===== src/rtl/mac_learn_scheduler.sv =====
// Source-MAC learn scheduler: per-port pending/last-written filtering feeding a
// round-robin single-write table port with a valid/ready handshake.

module mac_learn_lane #(
  parameter int MAC_W = 48
) (
  input  logic             clk,
  input  logic             rst_n,
  input  logic             learn_valid,
  input  logic [MAC_W-1:0] learn_mac,
  input  logic             load,
  input  logic             wr_done,
  input  logic [MAC_W-1:0] wr_mac,
  output logic             pend_vld,
  output logic [MAC_W-1:0] pend_mac,
  output logic             overflow
);
  logic             lw_vld;
  logic [MAC_W-1:0] lw_mac;
  logic             accept;

  // Group bit is the LSB of the first wire byte.
  assign accept = learn_valid && !learn_mac[MAC_W-8] && (learn_mac != '0) &&
                  !(lw_vld && (learn_mac == lw_mac));

  always_ff @(posedge clk or negedge rst_n) begin
    if (!rst_n) begin
      pend_vld <= 1'b0;
      pend_mac <= '0;
      lw_vld   <= 1'b0;
      lw_mac   <= '0;
      overflow <= 1'b0;
    end else begin
      overflow <= accept && pend_vld && !load;
      if (accept) begin
        pend_vld <= 1'b1;
        pend_mac <= learn_mac;
      end else if (load) begin
        pend_vld <= 1'b0;
      end
      if (wr_done) begin
        lw_vld <= 1'b1;
        lw_mac <= wr_mac;
      end
    end
  end
endmodule

module mac_learn_scheduler #(
  parameter  int NUM_PORTS = 4,
  parameter  int MAC_W     = 48,
  localparam int PW        = (NUM_PORTS > 1) ? $clog2(NUM_PORTS) : 1
) (
  input  logic                            clk,
  input  logic                            rst_n,
  input  logic [NUM_PORTS-1:0]            learn_valid_in,
  input  logic [NUM_PORTS-1:0][MAC_W-1:0] learn_mac_in,
  output logic                            wr_valid,
  output logic [MAC_W-1:0]                wr_mac,
  output logic [PW-1:0]                   wr_port,
  input  logic                            wr_ready,
  output logic [NUM_PORTS-1:0]            overflow,
  output logic                            busy
);
  typedef enum logic {IDLE, OFFER} state_t;

  state_t                          state_q, state_d;
  logic [NUM_PORTS-1:0]            pend_vld, load, wr_done;
  logic [NUM_PORTS-1:0][MAC_W-1:0] pend_mac;
  logic [PW-1:0]                   last_grant, sel, idx;
  logic                            sel_found, grant_en, hs;

  for (genvar i = 0; i < NUM_PORTS; i++) begin : g_lane
    assign wr_done[i] = hs && (wr_port == PW'(i));
    mac_learn_lane #(.MAC_W(MAC_W)) u_lane (
      .clk        (clk),
      .rst_n      (rst_n),
      .learn_valid(learn_valid_in[i]),
      .learn_mac  (learn_mac_in[i]),
      .load       (load[i]),
      .wr_done    (wr_done[i]),
      .wr_mac     (wr_mac),
      .pend_vld   (pend_vld[i]),
      .pend_mac   (pend_mac[i]),
      .overflow   (overflow[i])
    );
  end

  // Scan offsets from farthest to nearest so the nearest pending port after last_grant wins.
  always_comb begin
    sel_found = 1'b0;
    sel       = '0;
    idx       = '0;
    for (int i = NUM_PORTS; i >= 1; i--) begin
      idx = PW'((int'(last_grant) + i) % NUM_PORTS);
      if (pend_vld[idx]) begin
        sel_found = 1'b1;
        sel       = idx;
      end
    end
  end

  always_comb begin
    state_d  = state_q;
    load     = '0;
    grant_en = 1'b0;
    hs       = 1'b0;
    case (state_q)
      IDLE: if (sel_found) begin
        grant_en  = 1'b1;
        load[sel] = 1'b1;
        state_d   = OFFER;
      end
      OFFER: if (wr_ready) begin
        hs      = 1'b1;
        state_d = IDLE;
      end
      default: state_d = IDLE;
    endcase
  end

  always_ff @(posedge clk or negedge rst_n) begin
    if (!rst_n) begin
      state_q    <= IDLE;
      wr_mac     <= '0;
      wr_port    <= '0;
      last_grant <= PW'(NUM_PORTS - 1);
    end else begin
      state_q <= state_d;
      if (grant_en) begin
        wr_mac     <= pend_mac[sel];
        wr_port    <= sel;
        last_grant <= sel;
      end
    end
  end

  assign wr_valid = (state_q == OFFER);
  assign busy     = (|pend_vld) || wr_valid;
endmodule


===== config.mk =====
export PLATFORM = ihp-sg13g2
export DESIGN_NAME = mac_learn_scheduler
export DESIGN_NICKNAME = d
export VERILOG_FILES = /design/src/rtl/mac_learn_scheduler.sv
export SDC_FILE = /design/constraint.sdc
export NUM_CORES = 1
export LEC_CHECK = 0
export BUFFER_PORTS_ARGS = -buffer_cell sg13g2_buf_2
export CELL_PAD_IN_SITES_DETAIL_PLACEMENT = 0
export CELL_PAD_IN_SITES_GLOBAL_PLACEMENT = 1
export CORE_MARGIN = 35
export CORE_UTILIZATION = 50
export CTS_CLUSTER_SIZE = 6
export DETAILED_ROUTE_END_ITERATION = 12
export PLACE_DENSITY_LB_ADDON = 0.15
export SYNTH_ARGS = -nofsm -noshare
export SYNTH_HDL_FRONTEND = slang
export SYNTH_SLANG_ARGS = --single-unit
export TNS_END_PERCENT = 30

===== constraint.sdc =====
create_clock -name clk -period 2.19 [get_ports clk]
set_input_delay 0.5475 -clock clk [delete_from_list [all_inputs] [get_ports clk]]
set_output_delay 0.5475 -clock clk [all_outputs]
set_load 0.02 [all_outputs]

===== ihp-sg13g2_excerpts/config.mk =====
# Excerpt of ihp-sg13g2/config.mk
# The design's config.mk overrides what is set with ?=.
export DONT_USE_CELLS += \
sg13g2_lgcp_1 \
sg13g2_sighold \
sg13g2_slgcp_1 \
sg13g2_dfrbp_2
export CORE_MARGIN ?= 17.5
export PLACE_DENSITY ?= 0.65
export MIN_ROUTING_LAYER    ?= Metal2
export MAX_ROUTING_LAYER    ?= Metal5

===== ihp-sg13g2_excerpts/tech.lef =====
# Excerpt of ihp-sg13g2/lef/sg13g2_tech.lef
LAYER Metal1
  TYPE ROUTING ;
  DIRECTION HORIZONTAL ;
  PITCH 0.42 ;
  WIDTH 0.16 ;
END Metal1
LAYER Metal2
  TYPE ROUTING ;
  DIRECTION VERTICAL ;
  PITCH 0.48 ;
  WIDTH 0.20 ;
END Metal2
LAYER Metal3
  TYPE ROUTING ;
  DIRECTION HORIZONTAL ;
  PITCH 0.42 ;
  WIDTH 0.20 ;
END Metal3
LAYER Metal4
  TYPE ROUTING ;
  DIRECTION VERTICAL ;
  PITCH 0.48 ;
  WIDTH 0.20 ;
END Metal4
LAYER Metal5
  TYPE ROUTING ;
  DIRECTION HORIZONTAL ;
  PITCH 0.42 ;
  WIDTH 0.20 ;
END Metal5
# Excerpt of ihp-sg13g2/lef/sg13g2_stdcell.lef
SITE CoreSite
  CLASS CORE ;
  SIZE 0.48 BY 3.78 ;
END CoreSite

===== ihp-sg13g2_excerpts/setRC.tcl =====
# Excerpt of ihp-sg13g2/setRC.tcl
# kohm/um and pF/um, for estimates until the routed wires are extracted.
set_layer_rc -layer Metal2 -resistance 2.53519E-03 -capacitance 1.69121E-04
set_layer_rc -layer Metal3 -resistance 1.54329E-03 -capacitance 1.82832E-04
set_layer_rc -layer Metal4 -resistance 6.31424E-04 -capacitance 1.66454E-04
set_layer_rc -layer Metal5 -resistance 6.84051E-04 -capacitance 8.57431E-05
set_wire_rc -signal -resistance 2.07259E-03 -capacitance 1.73072E-04
set_wire_rc -clock -resistance 2.48603E-03 -capacitance 1.44812E-04

===== ihp-sg13g2_excerpts/cells.lib =====
/* Excerpt of the cell library that the flow read, with its values unchanged. Cells: for some kinds
   of gate, the type with the most instances after synthesis of the first run. It also covers part
   of the worst setup path after synthesis of the first run. Some of that path's arcs have their
   delay table, in full. Of an arc's conditions, only those that set its delay on the path are kept.
   The other tables are samples, cut to their first index points. Other cells, attributes and tables
   are omitted. */
/* ihp-sg13g2/lib/sg13g2_stdcell_typ_1p20V_25C.lib */
library (sg13g2_stdcell_typ_1p20V_25C) {
  delay_model : table_lookup;
  capacitive_load_unit (1,pf);
  leakage_power_unit : "1pW";
  time_unit : "1ns";
  voltage_unit : "1V";
  input_threshold_pct_fall : 50;
  input_threshold_pct_rise : 50;
  nom_temperature : 25;
  nom_voltage : 1.2;
  output_threshold_pct_fall : 50;
  output_threshold_pct_rise : 50;
  slew_lower_threshold_pct_fall : 20;
  slew_lower_threshold_pct_rise : 20;
  slew_upper_threshold_pct_fall : 80;
  slew_upper_threshold_pct_rise : 80;
  operating_conditions (sg13g2_stdcell_typ_1p20V_25C) {
    process : 1;
    temperature : 25;
    voltage : 1.2;
  }
  power_lut_template (POWER_7x7ds1) {
    variable_1 : input_transition_time;
    variable_2 : total_output_net_capacitance;
  }
  lu_table_template (TIMING_DELAY_7x7ds1) {
    variable_1 : input_net_transition;
    variable_2 : total_output_net_capacitance;
  }
  power_lut_template (passive_POWER_7x1ds1) {
    variable_1 : input_transition_time;
  }
  cell (sg13g2_dfrbpq_1) {
    area : 48.9888;
    cell_leakage_power : 510.516;
    pin (Q) {
      direction : "output";
      function : "IQ";
    }
    pin (CLK) {
      direction : "input";
      capacitance : 0.00276968;
      rise_capacitance : 0.00296935;
      fall_capacitance : 0.00253673;
      internal_power () {
        rise_power (passive_POWER_7x1ds1) {
          index_1 ("0.0186, 0.0966");
          values ( \
            "0.0110468, 0.0106605" \
          );
        }
      }
    }
    pin (D) {
      direction : "input";
      capacitance : 0.00141962;
      rise_capacitance : 0.00140953;
      fall_capacitance : 0.00142972;
    }
    pin (RESET_B) {
      direction : "input";
      capacitance : 0.00508666;
      rise_capacitance : 0.00509659;
      fall_capacitance : 0.00507838;
    }
    ff (IQ,IQN) {
      clear : "RESET_B'";
      clocked_on : "CLK";
      next_state : "D";
    }
  }
  cell (sg13g2_mux2_1) {
    area : 18.144;
    cell_leakage_power : 246.339;
    pin (X) {
      direction : "output";
      function : "(!S*A0)+(S*A1)";
      timing () {
        related_pin : "S";
        timing_sense : negative_unate;
        timing_type : combinational;
        when : "(A0 * !A1)";
        cell_fall (TIMING_DELAY_7x7ds1) {
          index_1 ("0.0186, 0.0966, 0.174, 0.3294, 0.6408, 1.263, 2.5074");
          index_2 ("0.001, 0.0234, 0.039, 0.0648, 0.108, 0.18, 0.3");
          values ( \
            "0.138607, 0.204684, 0.240811, 0.299048, 0.395457, 0.555442, 0.821987", \
            "0.171992, 0.237997, 0.274246, 0.332492, 0.428918, 0.58914, 0.855724", \
            "0.193266, 0.259153, 0.295551, 0.353757, 0.450214, 0.610351, 0.876965", \
            "0.223782, 0.289763, 0.326061, 0.384371, 0.480781, 0.640974, 0.90745", \
            "0.268417, 0.334422, 0.370815, 0.429111, 0.525507, 0.685743, 0.952196", \
            "0.330238, 0.396961, 0.433315, 0.491585, 0.588106, 0.748273, 1.01484", \
            "0.412935, 0.481315, 0.517845, 0.576458, 0.672935, 0.833431, 1.0999" \
          );
        }
      }
      internal_power () {
        related_pin : "S";
        rise_power (POWER_7x7ds1) {
          index_1 ("0.0186, 0.0966, 0.174");
          index_2 ("0.001, 0.0234");
          values ( \
            "0.00907677, 0.00945737", \
            "0.00898543, 0.00934673", \
            "0.00895423, 0.00924473" \
          );
        }
      }
    }
    pin (A0) {
      direction : "input";
      capacitance : 0.00278055;
      rise_capacitance : 0.00282301;
      fall_capacitance : 0.00273808;
    }
    pin (A1) {
      direction : "input";
      capacitance : 0.00288461;
      rise_capacitance : 0.0029269;
      fall_capacitance : 0.00284232;
    }
    pin (S) {
      direction : "input";
      capacitance : 0.00505031;
      rise_capacitance : 0.00509659;
      fall_capacitance : 0.00500403;
    }
  }
  cell (sg13g2_nand4_1) {
    area : 10.8864;
    pin (Y) {
      direction : "output";
      function : "!(A*B*C*D)";
      timing () {
        related_pin : "D";
        timing_sense : negative_unate;
        timing_type : combinational;
        cell_fall (TIMING_DELAY_7x7ds1) {
          index_1 ("0.0186, 0.0966, 0.174, 0.3294, 0.6408, 1.263, 2.5074");
          index_2 ("0.001, 0.0234, 0.039, 0.0648, 0.108, 0.18, 0.3");
          values ( \
            "0.0829563, 0.26089, 0.383439, 0.585524, 0.924268, 1.4886, 2.429", \
            "0.108794, 0.289985, 0.412895, 0.615797, 0.954387, 1.51909, 2.45905", \
            "0.1265, 0.313436, 0.436884, 0.639755, 0.978807, 1.54337, 2.48389", \
            "0.15249, 0.354015, 0.480567, 0.684932, 1.02435, 1.58912, 2.53059", \
            "0.187634, 0.422377, 0.557601, 0.77073, 1.11463, 1.68012, 2.62139", \
            "0.228723, 0.531543, 0.685669, 0.918641, 1.28188, 1.86062, 2.80524", \
            "0.284925, 0.693449, 0.885356, 1.15815, 1.56272, 2.18255, 3.1595" \
          );
        }
      }
    }
    pin (A) {
      direction : "input";
      capacitance : 0.00287103;
      rise_capacitance : 0.00290247;
      fall_capacitance : 0.00283958;
    }
    pin (B) {
      direction : "input";
      capacitance : 0.00301034;
      rise_capacitance : 0.00310698;
      fall_capacitance : 0.00291369;
    }
    pin (C) {
      direction : "input";
      capacitance : 0.00302907;
      rise_capacitance : 0.00313842;
      fall_capacitance : 0.00291972;
    }
    pin (D) {
      direction : "input";
      capacitance : 0.00299934;
      rise_capacitance : 0.00312127;
      fall_capacitance : 0.00287742;
    }
  }
  cell (sg13g2_or4_1) {
    area : 14.5152;
    pin (X) {
      direction : "output";
      function : "(A+B+C+D)";
      timing () {
        related_pin : "A";
        timing_sense : positive_unate;
        timing_type : combinational;
        cell_fall (TIMING_DELAY_7x7ds1) {
          index_1 ("0.0186, 0.0966, 0.174, 0.3294, 0.6408, 1.263, 2.5074");
          index_2 ("0.001, 0.0234, 0.039, 0.0648, 0.108, 0.18, 0.3");
          values ( \
            "0.186325, 0.273292, 0.314355, 0.376627, 0.47518, 0.635858, 0.90263", \
            "0.21251, 0.299456, 0.341238, 0.403, 0.501472, 0.662333, 0.928837", \
            "0.231399, 0.318971, 0.360401, 0.422785, 0.520952, 0.681753, 0.948369", \
            "0.259576, 0.349301, 0.391453, 0.454151, 0.552887, 0.713769, 0.980452", \
            "0.297874, 0.392412, 0.436033, 0.500334, 0.599201, 0.760749, 1.0277", \
            "0.342544, 0.448359, 0.494647, 0.560988, 0.661532, 0.823234, 1.09098", \
            "0.390952, 0.517973, 0.570618, 0.642783, 0.748923, 0.912335, 1.18113" \
          );
        }
      }
    }
    pin (A) {
      direction : "input";
      capacitance : 0.00258785;
      rise_capacitance : 0.00260102;
      fall_capacitance : 0.00257468;
    }
    pin (B) {
      direction : "input";
      capacitance : 0.00249715;
      rise_capacitance : 0.00253225;
      fall_capacitance : 0.00246206;
    }
    pin (C) {
      direction : "input";
      capacitance : 0.00246439;
      rise_capacitance : 0.00251537;
      fall_capacitance : 0.00241342;
    }
    pin (D) {
      direction : "input";
      capacitance : 0.00238229;
      rise_capacitance : 0.00248657;
      fall_capacitance : 0.00227801;
    }
  }
  cell (sg13g2_xor2_1) {
    area : 14.5152;
    cell_leakage_power : 184.817;
    pin (X) {
      direction : "output";
      function : "(A^B)";
    }
    pin (A) {
      direction : "input";
      capacitance : 0.00574527;
      rise_capacitance : 0.00581365;
      fall_capacitance : 0.00567688;
    }
    pin (B) {
      direction : "input";
      capacitance : 0.00513561;
      rise_capacitance : 0.00521677;
      fall_capacitance : 0.00505445;
    }
  }
}

# Cells and area after synthesis of the first run, for the excerpt's cell types
# synth_cells_by_type
cell	n	total_area_um2
dfrbpq_1	449	21996.0
mux2_1	429	7783.8
xor2_1	71	1030.6
nand4_1	49	533.4
or4_1	3	43.5
types not in the excerpt (27)	515	7307.9
all cells	1516	38695.2

# Slew, load and delay along the worst setup path after synthesis of the first run
# No wires, ideal clock.
# synth_path_start
kind	input -> register
port_arrival_ns	0.5475
# synth_arcs
cell	pins	edge_in_out	in_slew_ns	fanout	load_cap_pF	cell_delay_ns
xor2_1	A -> X	fall -> fall	0.0000	1	0.0058	0.0940
nor4_2	A -> Y	fall -> rise	0.0584	1	0.0031	0.1369
nand4_1	D -> Y	rise -> fall	0.0921	1	0.0026	0.1200
or4_1	A -> X	fall -> fall	0.0736	1	0.0032	0.2131
o21ai_1	A2 -> Y	fall -> rise	0.0426	1	0.0087	0.1225
buf_8	A -> X	rise -> rise	0.1251	5	0.0867	0.1371
buf_16	A -> X	rise -> rise	0.0592	10	0.0510	0.0855
mux2_1	S -> X	rise -> fall	0.0284	1	0.0014	0.1440
# synth_path_end
arrival_time_ns	1.6008
required_ns	2.0683
slack_ns	0.4675

==> results.cfg, run 1 <==
[cells_and_area]
fin_util_pct = 61.5
nets = 2230
drive_gt1_share_pct = 22.0
diodes = 0
areaGrowthSynthToFinish_pct = 20.2

[floorplan]
die_area_mm2 = 0.121
coreArea_mm2 = 0.0756
taps = 0
ioPinCount = 255
die_x_um = 348
rows = 72
initial_core_util_pct = 51.2
die_y_um = 348

[synthesis]
synthesis.area_mm2 = 0.0387
synth_top_area_share_pct = 56.8
synth_common_cells = dfrbpq_1 (449), mux2_1 (429), xor2_1 (71)
yosysSeqAreaShare_pct = 56.8
synthCells = 1516
ys_seq_elements = 449
synth_ff_type = dfrbpq_1
syn_nets = 1715
yosys_warnings = 1
synth_area_leaders = dfrbpq_1 (57%), mux2_1 (20%), mux4_1 (4.7%), xor2_1 (2.7%), xnor2_1 (2.6%)
yosysMostFrequentCell = dfrbpq_1
ys_types = 32
syn_avg_cell_area_um2 = 25.5
synth_top_area_cell = dfrbpq_1

[placed_design]
dp_hpwl_mm = 93.8
place_ws_ns = -0.361
gp_congestion = 0.558
port_buffers = 254

[worst_hold_path]
holdPathStages = 1
hold_path_class = reg2reg

[setup_path]
reg2reg_from = g_lane[0].u_lane.lw_mac[46]
rr_worst_depth = 9
r2r-end = g_lane[0].u_lane.pend_mac[8]
reg2reg_slack_ns = 0.07
cp-end-kind = flop
crit_end = g_lane[0].u_lane.pend_mac[8]
crit_start = learn_mac_in[46]
required_ns = 2.39
start_kind = input pin
critPathMaxFanout = 8
arrival_ns = 2.47
crit_type = in2reg

[sta]
fanout_violations = 1
setup-violations-final = 41
finalMaxSlewViolations = 0
fin_skew_ns = 0.0101
post-route-min-period_ns = 2.27
worst_pin_slew_ns = 0.390
max_freq_mhz = 441
setup_tns_ns = -1.86
hold_viol = 0
setup_ws_ns = -0.0798
slew_headroom_pct = 84.4
fin_hold_ws_ns = 0.276
min_period_over_period_pct = 104

[clocking]
path_clk_slew_ns = 0.02
cts_tree = done
cts_sinks = 449
cts-root-buf = buf_16
clk-insertion-delay-late_ns = 0.32
clockBufferDepth = 3
h-tree-depth = 4
cts_buffers = 92

[detailed_routing]
vias = 14500
dr.pass1.iters = 5
drt.antenna.violating_nets = 0
post_drt_wl_per_cell_um = 55.7
drc = 0
via_per_inst = 7.11
wirelength_mm = 113
drt_iter0_drc = 909

[power]
power.leakage_uw = 2.22
power_density_mw_per_mm2 = 725
ir_drop_mv = 9.11

[grt]
antenna_found_initial = 0
grt-ovfl-total = 0
grt_pass1_vias = 15700
grt_max_degree = 17
grt_first_pass_wirelength_mm = 154
grt_usage_pct = 11.9

[run_status]
violations = fanout limit, setup timing
status = complete, but fails checks

[flow_run]
drv_cap = 0
==> cells in the final DEF (no fill, tap or decap), types with 8 or more instances in the layout <==
cell and n:
nand2b_1 53, nand4_1 49, nor2b_1 20, xor2_1 71
dfrbpq_1 449, buf_4 17, inv_1 42, nor2_1 8
a22oi_1 13, nor4_1 69, buf_16 104, buf_8 27
mux4_1 48, nor3_1 13, mux2_1 429, xnor2_1 68
buf_2 293, buf_1 200, o21ai_1 15
==> stage by stage <==
step                      total power, uW  cell area [um2]  std cells
after floorplan                     21600            38700       1516
after global placement              24300            42000       1936
after detailed placement            24400            42000       1936
after CTS                           33600            46400       2034
after global routing                34600            46500       2035
final                               33700            46500       2035
==> per-layer routing <==
metal	wire length [um]	part of all wire (%)	global-route usage, %	vias to the layer above
Metal4	3000	2.6	0.373	12
Metal3	55000	48	21.0	306
Metal1	-	-	-	6911
Metal2	55100	49	26.7	7242
Metal5	272	0.24	0.0698	-
==> how the worst min path moves through the flow <==
| stage | start | slack [ns] | endpoint |
|---|---|---|---|
| global route | g_lane[3].u_lane.pend_mac[40] | 0.28 | g_lane[3].u_lane.pend_mac[40] |
| floorplan | g_lane[3].u_lane.pend_mac[40] | 0.25 | g_lane[3].u_lane.pend_mac[40] |
| detailed placement | g_lane[1].u_lane.pend_mac[40] | 0.27 | g_lane[1].u_lane.pend_mac[40] |
| global placement | g_lane[1].u_lane.pend_mac[40] | 0.27 | g_lane[1].u_lane.pend_mac[40] |
| finish | g_lane[3].u_lane.pend_mac[40] | 0.28 | g_lane[3].u_lane.pend_mac[40] |
| CTS | g_lane[3].u_lane.pend_mac[40] | 0.27 | g_lane[3].u_lane.pend_mac[40] |
==> area by class of cell <==
cell class | count | area [um2]
multi-input cells | 902 | 14600
clock inverters | 1 | 5.44
repair buffers | 544 | 5310
flip-flops and latches | 449 | 22000
inverters | 42 | 230
clock buffers | 97 | 4400
fillers | 3567 | 29100
==> worst max-delay path: stages <==
cell and delay [ns]:
buf_2 0.10, xnor2_1 0.30, nand4_1 0.44, nor4_2 0.23
nand4_1 0.16, o21ai_1 0.14, buf_2 0.14, buf_4 0.14
buf_8 0.11, mux2_1 0.16
==> sequential cells by signal (all words and copies together) (netlist names) <==
name,count
g_lane.u_lane.lw_mac,192
wr_mac,48
g_lane.u_lane.pend_mac,192
last_grant,2
wr_valid,1
g_lane.u_lane.overflow,4
wr_port,2
g_lane.u_lane.lw_vld,4
g_lane.u_lane.pend_vld,4
==> power by group <==
group	switching, uW	internal (uW)
sequential	1830	14800
clock	2840	6420
combinational	3380	4490
==> cells by family (layout without fill, tap and decap cells) <==
group           Yosys count  after routing  synth area share, %
compound gates           39             39                 1.08
xor+xnor                139            139                 5.21
buf+inv                 165            684                 5.54
flops                   449            449                 56.8
mux                     477            477                 24.8
simple gates            247            247                 6.48
==> what timing repair did <==
item	4_1_cts	5_1_grt
endpoints found under the setup margin	0	80
resized for setup	0	6
setup buffers	0	1
hold buffers	0	0
(Power assumes the default switching activity.)
==> run 2: changes to the inputs <==
--- a/config.mk
+++ b/config.mk
@@ -8,12 +8,12 @@
 export BUFFER_PORTS_ARGS = -buffer_cell sg13g2_buf_2
 export CELL_PAD_IN_SITES_DETAIL_PLACEMENT = 0
 export CELL_PAD_IN_SITES_GLOBAL_PLACEMENT = 1
-export CORE_MARGIN = 35
-export CORE_UTILIZATION = 50
+export CORE_UTILIZATION = 49
 export CTS_CLUSTER_SIZE = 6
 export DETAILED_ROUTE_END_ITERATION = 12
 export PLACE_DENSITY_LB_ADDON = 0.15
 export SYNTH_ARGS = -nofsm -noshare
 export SYNTH_HDL_FRONTEND = slang
+export SYNTH_HIERARCHICAL = 1
 export SYNTH_SLANG_ARGS = --single-unit
 export TNS_END_PERCENT = 30
==> run 2 against run 1 <==
  * The flow finishes with violations (fanout limit)
  * Worst setup slack better by 0.28 ns
  * Global-route usage grew 1.0 points
  * Synthesized cell count increased by 22%
  * Sequential share of layout area down 1.9 points
  * Critical endpoint is now g_lane[0].u_lane/pend_mac[2]
  * Largest cell class unchanged
==> results.cfg, run 2 <==
[run_status]
status = complete, but fails checks
violations = fanout limit

[detailed_routing]
via_per_inst = 6.71
drt_iter0_drc = 991
vias = 16200
drc = 0
drt.antenna.violating_nets = 0
dr.pass1.iters = 5
wirelength_mm = 104
post_drt_wl_per_cell_um = 42.9

[grt]
grt_max_degree = 17
grt_usage_pct = 12.9
antenna_found_initial = 0
grt_first_pass_wirelength_mm = 147
grt-ovfl-total = 0
grt_pass1_vias = 17400

[cells_and_area]
stdcell_area_mm2 = 0.0484
top_regs = g_lane.u_lane/lw_mac x192, g_lane.u_lane/pend_mac x192, wr_mac x48
fin_util_pct = 59.6
instances_no_fill = 2417
nets = 2612
drive_gt1_share_pct = 24.7
areaGrowthSynthToFinish_pct = 19.8
layout_common_cells = dfrbpq_1 (449), buf_2 (286), mux2_1 (264)
fillers = 3985
diodes = 0
layout_commonest_cell = dfrbpq_1

[synthesis]
synthCells = 1848
synth_area_leaders = dfrbpq_1 (54%), mux2_1 (12%), mux2_2 (8.1%), a21oi_1 (3.3%), xnor2_1 (3.2%)
synth_top_area_cell = dfrbpq_1
synth_top_area_share_pct = 54.4
syn_avg_cell_area_um2 = 21.9
synth_ff_type = dfrbpq_1
yosys_warnings = 7
ys_seq_elements = 449
yosysSeqAreaShare_pct = 54.4
synthesis.area_mm2 = 0.0404
syn_nets = 2047
synth_common_cells = dfrbpq_1 (449), mux2_1 (264), mux2_2 (164)
yosysMostFrequentCell = dfrbpq_1
ys_types = 32

[power]
power.leakage_uw = 2.46
pwr-share-comb_pct = 23.3
seqPwrFrac_pct = 49.2
switching_share_pct = 25.4
ir_drop_mv = 11.3
pwr-share-clk_pct = 27.5
power_density_mw_per_mm2 = 694
internal_power_uw = 25100
switching_power_uw = 8530

[flow_run]
drv_cap = 0

[setup_path]
start_kind = input pin
slowest_stage = buf_2
crit_path_cell_trace = buf_2, xnor2_1, nand4_1, nor4_1, buf_1, nand4_1, o21ai_1, buf_2, buf_1, mux2_2
crit_type = in2reg
cp-end-kind = flop
slowest_delay_ns = 0.22
arrival_ns = 2.19
required_ns = 2.39
path_buf_inv = 4
path_delay_family = buffers and inverters
critPathMaxFanout = 7

[clocking]
cts_buffers = 92
h-tree-depth = 4
cts_sinks = 449
cts.repair.resized = 0
path_clk_slew_ns = 0.02
cts_tree = done
hold_buffers = 0
clockBufferDepth = 3
cts-root-buf = buf_16
clk-insertion-delay-late_ns = 0.33
postCtsSetupBuffers = 0

[floorplan]
die_area_mm2 = 0.104
rows = 75
die_y_um = 322
ioPinCount = 255
die_x_um = 322
taps = 0
initial_core_util_pct = 49.8
coreArea_mm2 = 0.0812

[placed_design]
placed_area_mm2 = 0.0440
gp_congestion = 0.549
port_buffers = 254
dp_hpwl_mm = 86.1
dp.cells = 2319

[worst_hold_path]
hold_path_class = reg2reg

[sta]
finalMaxSlewViolations = 0
post-route-min-period_ns = 1.99
max_freq_mhz = 502
fin_skew_ns = 0.00962
hold_viol = 0
worst_pin_slew_ns = 0.529
setup_tns_ns = 0
rsz0062_at_grt = no
fin_hold_ws_ns = 0.276
fanout_violations = 1
min_period_over_period_pct = 91.0
slew_headroom_pct = 78.9
setup-violations-final = 0
-- run 2: power groups by stage --
stage	sequential, uW	combinational (uW)	clock [uW]
global route	16900	8470	9550
finish	16600	7820	9250
floorplan	15900	5570	0
global placement	16600	7670	0
detailed placement	16600	7780	0
CTS	16600	7810	9230
-- run 2: final timing paths --
path / start / endpoint / slack [ns] / depth (start not counted)
setup / recovery: learn_mac_in[19] / g_lane[0].u_lane/pend_mac[2] / 0.20 / 10
setup reg to reg: g_lane[0].u_lane/lw_mac[19] / g_lane[0].u_lane/pend_mac[2] / 0.31 / 9
min in group asynchronous: rst_n / g_lane[0].u_lane/lw_mac[16] / 0.61 / 2
hold reg to reg: g_lane[2].u_lane/pend_mac[40] / g_lane[2].u_lane/pend_mac[40] / 0.28 / 1
max in group asynchronous: rst_n / g_lane[2].u_lane/pend_mac[17] / 0.98 / 4
hold / removal: g_lane[2].u_lane/pend_mac[40] / g_lane[2].u_lane/pend_mac[40] / 0.28 / 1
-- run 2: worst register-to-register path, stage delays in order (launching register included) --
cell and delay (ns):
dfrbpq_1 0.19, xnor2_1 0.16, nand4_1 0.20, nor4_1 0.18
buf_1 0.13, nand4_1 0.15, o21ai_1 0.20, buf_2 0.22
buf_1 0.15, mux2_2 0.19
-- run 2: cell families (layout without fill, tap and decap cells) --
family	after synthesis	count (layout)	synth area share [%]
AOI/OAI and AO/OA	280	280	6.83
xor gates and xnor gates	148	148	5.31
buffers and inverters	144	713	4.66
DFF	449	449	54.4
muxes	428	428	19.9
and+or+nand+nor	399	399	8.83
-- run 2: per-stage QoR --
| step | setup WS (ns) | total power, uW |
|---|---|---|
| floorplan | 0.546 | 21500 |
| global placement | -0.0982 | 24200 |
| detailed placement | -0.0925 | 24400 |
| CTS | 0.281 | 33600 |
| global route | 0.139 | 34900 |
| finish | 0.197 | 33600 |
-- run 2: cell type report --
class	instances	area [um2]	share of cell area (%)
Clock inverter	1	5.44	0.0112
Clock buffer	97	4400	9.08
Timing Repair Buffer	582	5310	11.0
Multi-Input combinational cell	1255	16500	34.2
Sequential cell	449	22000	45.4
Inverter	33	181	0.375
-- run 2: layer usage --
layer	up-vias	GRT usage (%)	wire length (um)
Metal1	8073	-	-
Metal2	7761	29.0	49400
Metal3	381	22.9	51000
Metal4	4	0.340	3390
Metal5	-	0	33
